[src/rtl/ahb_resp_mux_pkg.sv]
// Shared AHB-Lite types for the response multiplexer and its default slave.
// Pure definitions, no logic state.
package ahb_resp_mux_pkg;

  typedef enum logic {
    OKAY  = 1'b0,
    ERROR = 1'b1
  } Response_t;

  typedef enum logic [1:0] {
    IDLE   = 2'b00,
    BUSY   = 2'b01,
    NONSEQ = 2'b10,
    SEQ    = 2'b11
  } HTrans_t;

  typedef enum logic [1:0] {
    NO_XFER,
    SLAVE,
    ERR1,
    ERR2
  } dp_state_t;

  function automatic logic is_active(input logic [1:0] htrans);
    return (htrans == NONSEQ) || (htrans == SEQ);
  endfunction

endpackage

[src/rtl/ahb_default_slave.sv]
// Default slave: two-cycle AHB ERROR (one wait with ERROR, then done with ERROR).
// start pulses on the accepting edge; the sequence cannot be stalled or cancelled.
module ahb_default_slave (
  input  logic HCLK,
  input  logic HRESET,
  input  logic start,
  output logic hready,
  output logic hresp
);
  import ahb_resp_mux_pkg::*;

  logic err1_q;
  logic err2_q;

  always_ff @(posedge HCLK or posedge HRESET) begin
    if (HRESET) begin
      err1_q <= 1'b0;
      err2_q <= 1'b0;
    end else begin
      err1_q <= start;
      err2_q <= err1_q;
    end
  end

  assign hready = ~err1_q;
  assign hresp  = (err1_q || err2_q) ? ERROR : OKAY;

endmodule

[src/rtl/ahb_resp_mux.sv]
// AHB-Lite slave-to-master response mux; select registered at the address phase, data path combinational.
// Optional default slave for unmapped/multi-hot transfers under AHB_MUX_DEFAULT_SLAVE_EN.
module ahb_resp_mux #(
  parameter int NUM_SLAVES = 4,
  parameter int DATA_WIDTH = 32
) (
  input  logic                             HCLK,
  input  logic                             HRESET,
  input  logic [NUM_SLAVES-1:0]            HSEL,
  input  logic [1:0]                       HTRANS,
  input  logic [NUM_SLAVES*DATA_WIDTH-1:0] HRDATA_S,
  input  logic [NUM_SLAVES-1:0]            HREADYOUT_S,
  input  logic [NUM_SLAVES-1:0]            HRESP_S,
  output logic [DATA_WIDTH-1:0]            HRDATA,
  output logic                             HREADY,
  output logic                             HRESP
);
  import ahb_resp_mux_pkg::*;

  localparam int IDX_W = (NUM_SLAVES > 1) ? $clog2(NUM_SLAVES) : 1;

  dp_state_t        state_q, state_d;
  logic [IDX_W-1:0] sel_q, sel_d;
  logic [IDX_W-1:0] hit_idx;
  logic             sel_one_hot;
  logic             ds_start;

  // Multi-hot is treated as unmapped so slave data is never ORed together.
  assign sel_one_hot = (HSEL != '0) && ((HSEL & (HSEL - NUM_SLAVES'(1))) == '0);

  always_comb begin
    hit_idx = '0;
    for (int i = 0; i < NUM_SLAVES; i++) begin
      if (HSEL[i]) hit_idx = IDX_W'(i);
    end
  end

`ifdef AHB_MUX_DEFAULT_SLAVE_EN
  logic ds_hready;
  logic ds_hresp;

  ahb_default_slave u_default_slave (
    .HCLK   (HCLK),
    .HRESET (HRESET),
    .start  (ds_start),
    .hready (ds_hready),
    .hresp  (ds_hresp)
  );
`endif

  always_ff @(posedge HCLK or posedge HRESET) begin
    if (HRESET) begin
      state_q <= NO_XFER;
      sel_q   <= '0;
    end else begin
      state_q <= state_d;
      sel_q   <= sel_d;
    end
  end

  always_comb begin
    state_d  = state_q;
    sel_d    = sel_q;
    ds_start = 1'b0;
    HREADY   = 1'b1;
    HRESP    = OKAY;
    HRDATA   = '0;

    case (state_q)
      SLAVE: begin
        HRDATA = HRDATA_S[sel_q*DATA_WIDTH +: DATA_WIDTH];
        HREADY = HREADYOUT_S[sel_q];
        HRESP  = HRESP_S[sel_q];
      end
`ifdef AHB_MUX_DEFAULT_SLAVE_EN
      ERR1, ERR2: begin
        HREADY = ds_hready;
        HRESP  = ds_hresp;
      end
`endif
      default: ;
    endcase

`ifdef AHB_MUX_DEFAULT_SLAVE_EN
    if (state_q == ERR1) begin
      state_d = ERR2;
    end else
`endif
    if (HREADY) begin
      if (!is_active(HTRANS)) begin
        state_d = NO_XFER;
      end else if (sel_one_hot) begin
        state_d = SLAVE;
        sel_d   = hit_idx;
      end else begin
`ifdef AHB_MUX_DEFAULT_SLAVE_EN
        state_d  = ERR1;
        ds_start = 1'b1;
`else
        state_d  = NO_XFER;
`endif
      end
    end
  end

endmodule

[config.mk]
export PLATFORM = asap7
export DESIGN_NAME = ahb_resp_mux
export DESIGN_NICKNAME = d
export VERILOG_FILES = /design/src/rtl/ahb_resp_mux_pkg.sv /design/src/rtl/ahb_default_slave.sv /design/src/rtl/ahb_resp_mux.sv
export SDC_FILE = /design/constraint.sdc
export NUM_CORES = 1
export LEC_CHECK = 0
export BUFFER_PORTS_ARGS = -buffer_cell BUFx2_ASAP7_75t_R
export CAP_MARGIN = 20
export CORE_ASPECT_RATIO = 1.25
export CORE_MARGIN = 0.75
export CORE_UTILIZATION = 43
export CORNER = BC
export CTS_CLUSTER_DIAMETER = 40
export CTS_CLUSTER_SIZE = 24
export DETAILED_ROUTE_END_ITERATION = 8
export PLACE_DENSITY = 0.95
export SKIP_LAST_GASP = 1
export SYNTH_ARGS = -nofsm -noshare
export SYNTH_HDL_FRONTEND = slang
export SYNTH_SLANG_ARGS = --single-unit
[constraint.sdc]
# times in ps, capacitances in fF
create_clock -name HCLK -period 410 [get_ports HCLK]
set_clock_uncertainty 10 [all_clocks]
set_input_delay 82 -clock HCLK [delete_from_list [all_inputs] [get_ports HCLK]]
set_output_delay 82 -clock HCLK [all_outputs]
set_load 2 [all_outputs]
==> impl_metrics.json, run 1 <==
{
  "drt_iter0_markers": 48,
  "gp_congestion": 0.549,
  "drt-total-wl_um": 765,
  "worst-path-buf-inv": 2,
  "p_sw_w": 0.000157,
  "netlist_area_um2": 23.8,
  "pwr_density_cell_nw_per_um2": 10600,
  "fin_crit_sh_pct": 82.9,
  "dieWidth_um": 8.15,
  "rsz0062_at_grt": "no",
  "n_antenna_cell": 0,
  "cts_tree": "built",
  "max_stage_delay_ps": 44,
  "grt_pass1_vias": 3050,
  "syn_inst": 253,
  "ys_seq_area_share_pct": 4.78,
  "synthFlopType": "DFFASRHQNx1",
  "gr-total-overflow": 0,
  "grt_max_degree": 71,
  "vdd_drop_max_mv": 3.76,
  "synth_most_common_cell": "AO21x1",
  "crit_fanout": 70,
  "die_y_um": 9.81,
  "drive_above_1_share_pct": 78.0,
  "vias": 2950,
  "cp-start-kind": "flop",
  "crit_type": "flop to output pin",
  "clockPowerShare_pct": 4.8,
  "dp_hpwl_um": 608,
  "p_int_w": 0.000235,
  "p_comb_share_pct": 90.9,
  "syn-mean-instance-area_um2": 0.0940,
  "initial_core_util_pct": 44.2,
  "synth_common_cells": "AO21x1 (67), AND2x2 (66), OA211x2 (35), OR2x2 (33), BUFx2 (16)",
  "fillers": 307,
  "hold_class": "input port to asynchronous set/reset pin",
  "worst-slew-pin-transition_ps": 173,
  "timing.final.setup_violations": 0,
  "slew_viol_final": 0,
  "nets": 559,
  "ys_seq_elements": 3,
  "clkLatencyLatePin_ps": 25,
  "io-pin-count": 178,
  "num_rows": 30,
  "timing.slew.headroom_pct": 45.9,
  "post_drt_wl_per_cell_um": 1.61,
  "synth_cell_types": 18,
  "cts.clk_slew.worst_paths_ps": 7,
  "post-cts-setup-buffers": 0,
  "fin_cells": 474,
  "async_reset_ff_share_pct": 100,
  "startpoint": "sel_q[1]$_DFFE_PP0P_",
  "area_growth_pct": 55.7,
  "first_pass_iters": 4,
  "p_sw_share_pct": 40.0,
  "outcome": "completed",
  "dp.cells": 470,
  "crit_required_ps": 318,
  "clockRootBuffer": "BUFx2",
  "dieArea_um2": 80.0,
  "cts_resized": 0,
  "cts_max_level": 1,
  "cts.sinks": 3,
  "cp.arrival_ps": 248,
  "port_buffers": 176,
  "hold_viol_final": 0,
  "finalCriticalPeriod_ps": 340,
  "cp_cell_sequence": "BUFx3 > AND2x2 > AO21x1 > OR2x2 > OA211x2 > BUFx2",
  "track_usage_pct": 11.4,
  "fin_tns_setup_ps": 0,
  "yosys.area.top_type": "AO21x1",
  "p_seq_share_pct": 4.4,
  "coreArea_um2": 53.8,
  "p_leak_nw": 25.6,
  "cp_slowest_cell": "DFFASRHQNx1",
  "grt_pass1_wl_mm": 1.22,
  "synth_area_leaders": "AO21x1 (25%), AND2x2 (24%), OA211x2 (17%), OR2x2 (12%), BUFx2 (4.9%)",
  "route.detailed.drc": 0,
  "routed_via_density": 6.22,
  "cts_buffers": 3,
  "end_kind": "output pin",
  "r2r_start": "sel_q[1]$_DFFE_PP0P_",
  "cts_max_path_buffers": 2,
  "ys_warn_count": 1,
  "netlist.area_leader.share_pct": 24.6,
  "clock.fmax_ghz": 2.94,
  "ant_nets": 0,
  "cap_violations": 0,
  "critPathTopFamily": "buffers and inverters",
  "cts_hold_buf": 0
}
==> layout by cell type, fill, tap and decap left out, drive strengths merged <==
cell	netlist	routed
BUF	24	183
TIEHI	1	3
OR2	33	33
NOR2	1	1
XNOR2	1	1
NAND2	3	3
DFFASRHQN	3	3
OR4	3	3
AO21	67	67
AND2	66	66
OA211	35	35
OA21	3	3
OR3	2	2
AO31	1	1
INV	10	10
==> routing by layer <==
layer	routed length (µm)	global-route usage [%]	vias up
M5	88	7.55	0
M1	-	-	1190
M2	245	21.5	1404
M6	0	0	0
M4	101	4.20	94
M7	0	0	-
M3	331	22.5	262
==> kinds of logic after synthesis <==
| family | count (synthesis) | share of synthesized area [%] |
|---|---|---|
| DFF | 3 | 4.78 |
| other | 1 | 0.184 |
| xor gates and xnor gates | 1 | 0.736 |
| buffers and inverters | 34 | 10.3 |
| AOI/OAI and AO/OA | 106 | 44.1 |
| and+or+nand+nor | 108 | 39.9 |
==> layout make-up <==
class	count	area [µm²]	area share, %
clock buffer	4	0.292	0.788
inverter	10	0.467	1.26
multi-input combinational	215	20.1	54.4
sequential	3	1.14	3.07
tap	60	1.75	4.73
tie	3	0.131	0.354
timing repair buffer	179	13.1	35.4
==> final timing paths <==
check | to | cells past startpoint | slack, ps
min reg2reg | sel_q[0]$_DFFE_PP0P_ | 3 | 81
max | HRDATA[27] | 6 | 70
max reg2reg | sel_q[1]$_DFFE_PP0P_ | 6 | 198
min in group HCLK | state_q[0]$_DFFE_PP0P_ | 4 | 75
min | sel_q[0]$_DFFE_PP0P_ | 2 | 47
max in group asynchronous | sel_q[1]$_DFFE_PP0P_ | 2 | 333
==> power groups by stage <==
stage               Clock [W]  Combinational, W  Sequential, W
floorplan                   0          0.000293      0.0000180
global placement            0          0.000350      0.0000171
detailed placement          0          0.000354      0.0000172
CTS                 0.0000188          0.000355      0.0000170
global route        0.0000192          0.000373      0.0000172
finish              0.0000186          0.000356      0.0000171
==> sequential cells by signal (all words and copies together) (netlist names) <==
name and count:
sel_q 2, state_q 1
==> stage by stage <==
| stage | hold WS (ps) | instance area (µm²) | setup slack [ps] | power (W) | utilization, % |
|---|---|---|---|---|---|
| 6_report | 47.4 | 37.0 | 70.3 | 0.000392 | 68.8 |
| 5_1_grt | 47.9 | 37.0 | 61.5 | 0.000409 | 68.8 |
| 4_1_cts | 47.0 | 37.0 | 84.1 | 0.000391 | 68.8 |
| 3_5_place_dp | 78.6 | 36.7 | 111 | 0.000372 | 68.3 |
| 3_3_place_gp | 76.9 | 36.7 | 113 | 0.000367 | 68.3 |
| 2_1_floorplan | 62.7 | 23.9 | 168 | 0.000311 | - |
Power figures use the tool's default switching activity.
==> inputs of run 2 (changes only) <==
- ABC_AREA: not set -> 1
- CORE_UTILIZATION: 43 -> 40
- PLACE_DENSITY: 0.95 -> 0.93
- clock period: 410 -> 347 ps (I/O delays scaled with it)
==> run 2 against run 1 <==
  * Final area down 0.83%
  * Sequential power rose by 43%
  * Critical path depth did not move
  * Die area rose by 5.8%
  * Power rose by 70%
  * Area after synthesis down 0.43%
  * Critical path type unchanged
  * Via count down 3.1%
  * Register-to-register slack got worse by 70 ps
==> impl_metrics.json, run 2 <==
{
  "dp_hpwl_um": 606,
  "gr-total-overflow": 0,
  "async_reset_ff_share_pct": 100,
  "wl_m4_um": 105,
  "n_antenna_cell": 0,
  "dieArea_um2": 84.7,
  "area_growth_pct": 55.0,
  "cts_max_level": 1,
  "cap_violations": 0,
  "largest_register_ffs": 2,
  "first_pass_iters": 4,
  "cts_tree": "built",
  "cts_resized": 0,
  "cts_hold_buf": 0,
  "coreArea_um2": 57.4,
  "yosys.area.top_type": "OA21x2",
  "ys_seq_elements": 3,
  "vias": 2859,
  "outcome": "completed",
  "fillers": 333,
  "rsz0062_at_grt": "no",
  "slew_viol_final": 0,
  "top_register": "sel_q",
  "netlist.area_leader.share_pct": 71.1,
  "synthFlopType": "DFFASRHQNx1",
  "initial_core_util_pct": 41.3,
  "m3_length_um": 338,
  "track_usage_pct": 10.4,
  "route.detailed.drc": 0,
  "pwr_density_cell_nw_per_um2": 18100,
  "synth_common_cells": "OA21x2 (165), BUFx2 (12), INVx1 (7), NAND2x1 (7)",
  "drt_iter0_markers": 36,
  "biggestRegsByFlops": "sel_q: 2 flops, state_q: 1 flops",
  "setup_ws_ps": 47.0,
  "m2_length_um": 226,
  "timing.final.setup_violations": 0,
  "finalCriticalPeriod_ps": 300,
  "syn-mean-instance-area_um2": 0.103,
  "cts_buffers": 3,
  "cp.arrival_ps": 221,
  "post-cts-setup-buffers": 0,
  "synth_area_leaders": "OA21x2 (71%), DFFASRHQNx1 (4.8%), BUFx2 (3.7%), BUFx6f (3.7%), NAND2x1 (2.6%)",
  "gp_congestion": 0.560,
  "cts.clk_slew.worst_paths_ps": 7,
  "fin_crit_sh_pct": 86.5,
  "clock.fmax_ghz": 3.33,
  "synth_cell_types": 19,
  "multi_input_area_um2": 19.6,
  "layout.cells.most_common": "BUFx2",
  "timing.slew.headroom_pct": 64.1,
  "crit_type": "flop to output pin",
  "vdd_drop_max_mv": 4.34,
  "cp_cell_sequence": "BUFx6f > NOR2x1 > INVx1 > AOI21x1 > NAND2x2 > BUFx2",
  "num_rows": 31,
  "hold_viol_final": 0,
  "cts_max_path_buffers": 2,
  "place_ws_ps": 96.5,
  "clockRootBuffer": "BUFx2",
  "dieWidth_um": 8.38,
  "ys_seq_area_share_pct": 4.80,
  "mostFrequentLayoutCells": "BUFx2 (180), OA21x2 (165), NAND2x1 (7), INVx1 (7), NOR2x1 (5)",
  "synth_most_common_cell": "OA21x2",
  "io-pin-count": 178,
  "placed_cell_area_um2": 36.4,
  "worst-slew-pin-transition_ps": 115,
  "end_kind": "output pin",
  "regArea_um2": 1.14,
  "hold_class": "input port to asynchronous set/reset pin",
  "die_y_um": 10.1,
  "p_leak_nw": 22.7,
  "ant_nets": 0,
  "grt_max_degree": 70,
  "grt_pass1_vias": 2816,
  "fin_tns_setup_ps": 0,
  "syn_inst": 229,
  "cp_slowest_cell": "DFFASRHQNx1",
  "post_drt_wl_per_cell_um": 1.66,
  "drt-total-wl_um": 752,
  "clkLatencyLatePin_ps": 25,
  "nets": 535,
  "finish.instance_area_um2": 36.7,
  "routed_via_density": 6.33,
  "crit_required_ps": 268,
  "cp-start-kind": "flop",
  "drive_above_1_share_pct": 90.8,
  "netlist_area_um2": 23.7,
  "ys_warn_count": 1,
  "max_stage_delay_ps": 51,
  "cts.sinks": 3,
  "crit_fanout": 69,
  "grt_pass1_wl_mm": 1.15,
  "port_buffers": 176
}
-- run 2: worst paths after layout --
check	start	cells past startpoint	slack, ps	endpoint
setup / recovery	sel_q[0]$_DFFE_PP0P_	6	47	HREADY
hold / removal	HRESET	2	34	state_q[0]$_DFFE_PP0P_
setup reg to reg	sel_q[0]$_DFFE_PP0P_	7	128	sel_q[0]$_DFFE_PP0P_
hold reg to reg	state_q[0]$_DFFE_PP0P_	3	46	state_q[0]$_DFFE_PP0P_
max in group asynchronous	HRESET	2	283	sel_q[1]$_DFFE_PP0P_
min in group HCLK	state_q[0]$_DFFE_PP0P_	3	46	state_q[0]$_DFFE_PP0P_
-- run 2: layout make-up --
cell class / instances / share of cell area [%]
Tie cell: 3 / 0.357
Multi-Input combinational cell: 190 / 53.3
Tap cell: 62 / 4.92
Sequential cell: 3 / 3.10
Inverter: 10 / 1.43
Clock buffer: 4 / 0.794
Timing Repair Buffer: 180 / 36.1
-- run 2: cell families after synthesis --
logic type      synth area share, %
compound gates                 74.9
buf+inv                        12.3
simple gates                   7.08
flops                          4.80
xor+xnor                      0.677
other cells                   0.185
-- run 2: routing by layer --
layer | up-vias | GRT usage, % | part of all wire (%)
M7 | - | 0 | 0
M6 | 0 | 0 | 0
M5 | 0 | 6.22 | 11
M4 | 110 | 4.67 | 14
M3 | 246 | 20.8 | 45
M2 | 1358 | 19.2 | 30
M1 | 1145 | - | -
-- run 2: through the flow --
stage	std cells	hold WS, ps	util [%]	total power, W
5_1_grt	452	32.3	64.0	0.000693
2_1_floorplan	231	45.9	-	0.000580
3_5_place_dp	448	46.9	63.4	0.000644
6_report	452	34.0	64.0	0.000666
3_3_place_gp	448	46.7	63.4	0.000637
4_1_cts	452	33.8	64.0	0.000667
-- run 2: where the power goes --
part	internal [W]	total, W	switching (W)
combinational	0.000359	0.000619	0.000260
clock	0.0000150	0.0000221	0.00000706
sequential	0.0000189	0.0000245	0.00000560
total	0.000393	0.000666	0.000273
-- run 2: critical path: cells and delay by family, from the launching register on --
| kind | cells | cell delay [ps] |
|---|---|---|
| buffers and inverters | 3 | 62 |
| and+or+nand+nor | 2 | 41 |
| DFF | 1 | 51 |
| AOI/OAI and AO/OA | 1 | 12 |
==> inputs of run 3 (changes only) <==
- BUFFER_PORTS_ARGS: -buffer_cell BUFx2_ASAP7_75t_R -> -buffer_cell BUFx3_ASAP7_75t_R
==> run 3 against run 2 <==
  * Power grew 5.7%
  * Global-route usage grew 0.35 points
  * Clock power rose by 3%
  * First-iteration DRC count fell by 5.6%
  * Count of clock-buffer cells in the layout is the same
  * Highest routed layer unchanged
  * Largest power group unchanged
  * Final area grew 7.4%
  * Worst setup slack worse by 19 ps
  * Critical endpoint unchanged
==> impl_metrics.json, run 3 (synthesis results as in run 2) <==
{
  "outcome": "completed",
  "gr-total-overflow": 0,
  "cts.clk_slew.worst_paths_ps": 8,
  "end_kind": "output pin",
  "routed.top_layer": "M5",
  "p_leak_nw": 26.8,
  "reg2reg_depth": 7,
  "finalCriticalPeriod_ps": 319,
  "placed_cell_area_um2": 39.1,
  "timing.slew.headroom_pct": 60.0,
  "max_stage_delay_ps": 57,
  "layout.cells.most_common": "BUFx3",
  "fin_crit_sh_pct": 92.0,
  "dp_hpwl_um": 625,
  "cts_max_level": 1,
  "worstReg2RegEnd": "sel_q[1]$_DFFE_PP0P_",
  "dieArea_um2": 84.7,
  "area_growth_pct": 66.5,
  "clkLatencyLatePin_ps": 26,
  "drive_above_1_share_pct": 90.8,
  "mostFrequentLayoutCells": "BUFx3 (179), OA21x2 (165), NAND2x1 (7), INVx1 (7), NOR2x1 (5)",
  "worst-slew-pin-transition_ps": 128,
  "cp_slowest_cell": "BUFx3",
  "r2r_start": "sel_q[0]$_DFFE_PP0P_",
  "ant_nets": 0,
  "rsz0062_at_grt": "no",
  "post_drt_wl_per_cell_um": 1.72,
  "top_register": "sel_q",
  "grt_max_degree": 70,
  "clock.fmax_ghz": 3.13,
  "route.detailed.drc": 0,
  "n_antenna_cell": 0,
  "drt_iter0_markers": 34,
  "hold_class": "input port to asynchronous set/reset pin",
  "finish.instance_area_um2": 39.4,
  "fin_tns_setup_ps": 0,
  "first_pass_iters": 2,
  "fillers": 328,
  "nets": 536,
  "cp_cell_sequence": "BUFx3 > NOR2x1 > INVx1 > AOI21x1 > NAND2x2 > BUFx3",
  "timing.final.setup_violations": 0,
  "port_buffers": 176,
  "hold_viol_final": 0,
  "routed_via_density": 6.37,
  "m2_length_um": 239,
  "critPathMostFrequentCell": "BUFx3",
  "num_rows": 31,
  "slew_viol_final": 0,
  "coreArea_um2": 57.4,
  "cts_tree": "built",
  "crit_required_ps": 268,
  "vdd_drop_max_mv": 4.24,
  "die_y_um": 10.1,
  "wl_m4_um": 104,
  "track_usage_pct": 10.7,
  "cts_buffers": 3,
  "largest_register_ffs": 2,
  "crit_type": "flop to output pin",
  "post-cts-setup-buffers": 0,
  "cap_violations": 0,
  "cts_hold_buf": 0,
  "m3_length_um": 344,
  "r2r_slack_ps": 108,
  "biggestRegsByFlops": "sel_q: 2 flops, state_q: 1 flops",
  "gp_congestion": 0.564,
  "crit_fanout": 69,
  "grt_pass1_wl_mm": 1.16,
  "cts_max_path_buffers": 2,
  "cp-start-kind": "flop",
  "cts.sinks": 3,
  "vias": 2885,
  "dieWidth_um": 8.38,
  "cts_resized": 0,
  "pwr_density_cell_nw_per_um2": 17900,
  "grt_pass1_vias": 2784,
  "io-pin-count": 178,
  "cp.arrival_ps": 240,
  "clockRootBuffer": "BUFx2",
  "drt-total-wl_um": 779,
  "initial_core_util_pct": 41.3
}
==> run 3: cell count changes in the layout (fill, tap and decap cells not counted), sizes merged <==
cell and delta:
BUF +1
==> run 3: worst max-delay path by stage <==
stage	slack (ps)	to	from
final	28	HREADY	sel_q[0]$_DFFE_PP0P_
after global routing	12	HREADY	sel_q[0]$_DFFE_PP0P_
after CTS	41	HREADY	sel_q[0]$_DFFE_PP0P_
after detailed placement	70	HREADY	sel_q[0]$_DFFE_PP0P_
after global placement	71	HREADY	sel_q[0]$_DFFE_PP0P_
after floorplan	131	HRDATA[22]	sel_q[1]$_DFFE_PP0P_
==> run 3: layout make-up <==
class	count	area, µm²	area share, %
clock buffer	4	0.292	0.740
inverter	10	0.525	1.33
multi-input combinational	190	19.6	49.7
sequential	3	1.14	2.88
tap	62	1.81	4.59
tie	3	0.131	0.333
timing repair buffer	181	16.0	40.5
==> run 3: routing by layer <==
layer | GRT usage (%) | up-vias
M3 | 21.1 | 250
M4 | 4.32 | 102
M7 | 0 | -
M5 | 6.83 | 0
M1 | - | 1147
M6 | 0 | 0
M2 | 20.3 | 1386
==> run 3: where the power goes <==
part           leakage [nW]  internal, W   total, W  switching (W)
Combinational          26.3     0.000392   0.000657       0.000265
Clock                 0.174    0.0000150  0.0000227     0.00000763
Sequential            0.341    0.0000189  0.0000242     0.00000524
==> run 3: stage by stage <==
step	util (%)	setup slack, ps	power, W	hold WS (ps)	cells
6_report	68.7	27.8	0.000704	32.3	453
5_1_grt	68.7	12.1	0.000729	32.6	453
4_1_cts	68.7	40.8	0.000703	32.7	453
3_5_place_dp	68.2	69.6	0.000679	48.4	449
3_3_place_gp	68.2	70.7	0.000674	46.1	449
2_1_floorplan	-	131	0.000580	45.9	231
==> run 3: worst max-delay path, delay by kind of cell, from the launching register on <==
family / cells / cell delay, ps
simple gates: 2 / 45
buf+inv: 3 / 88
flops: 1 / 49
compound gates: 1 / 13
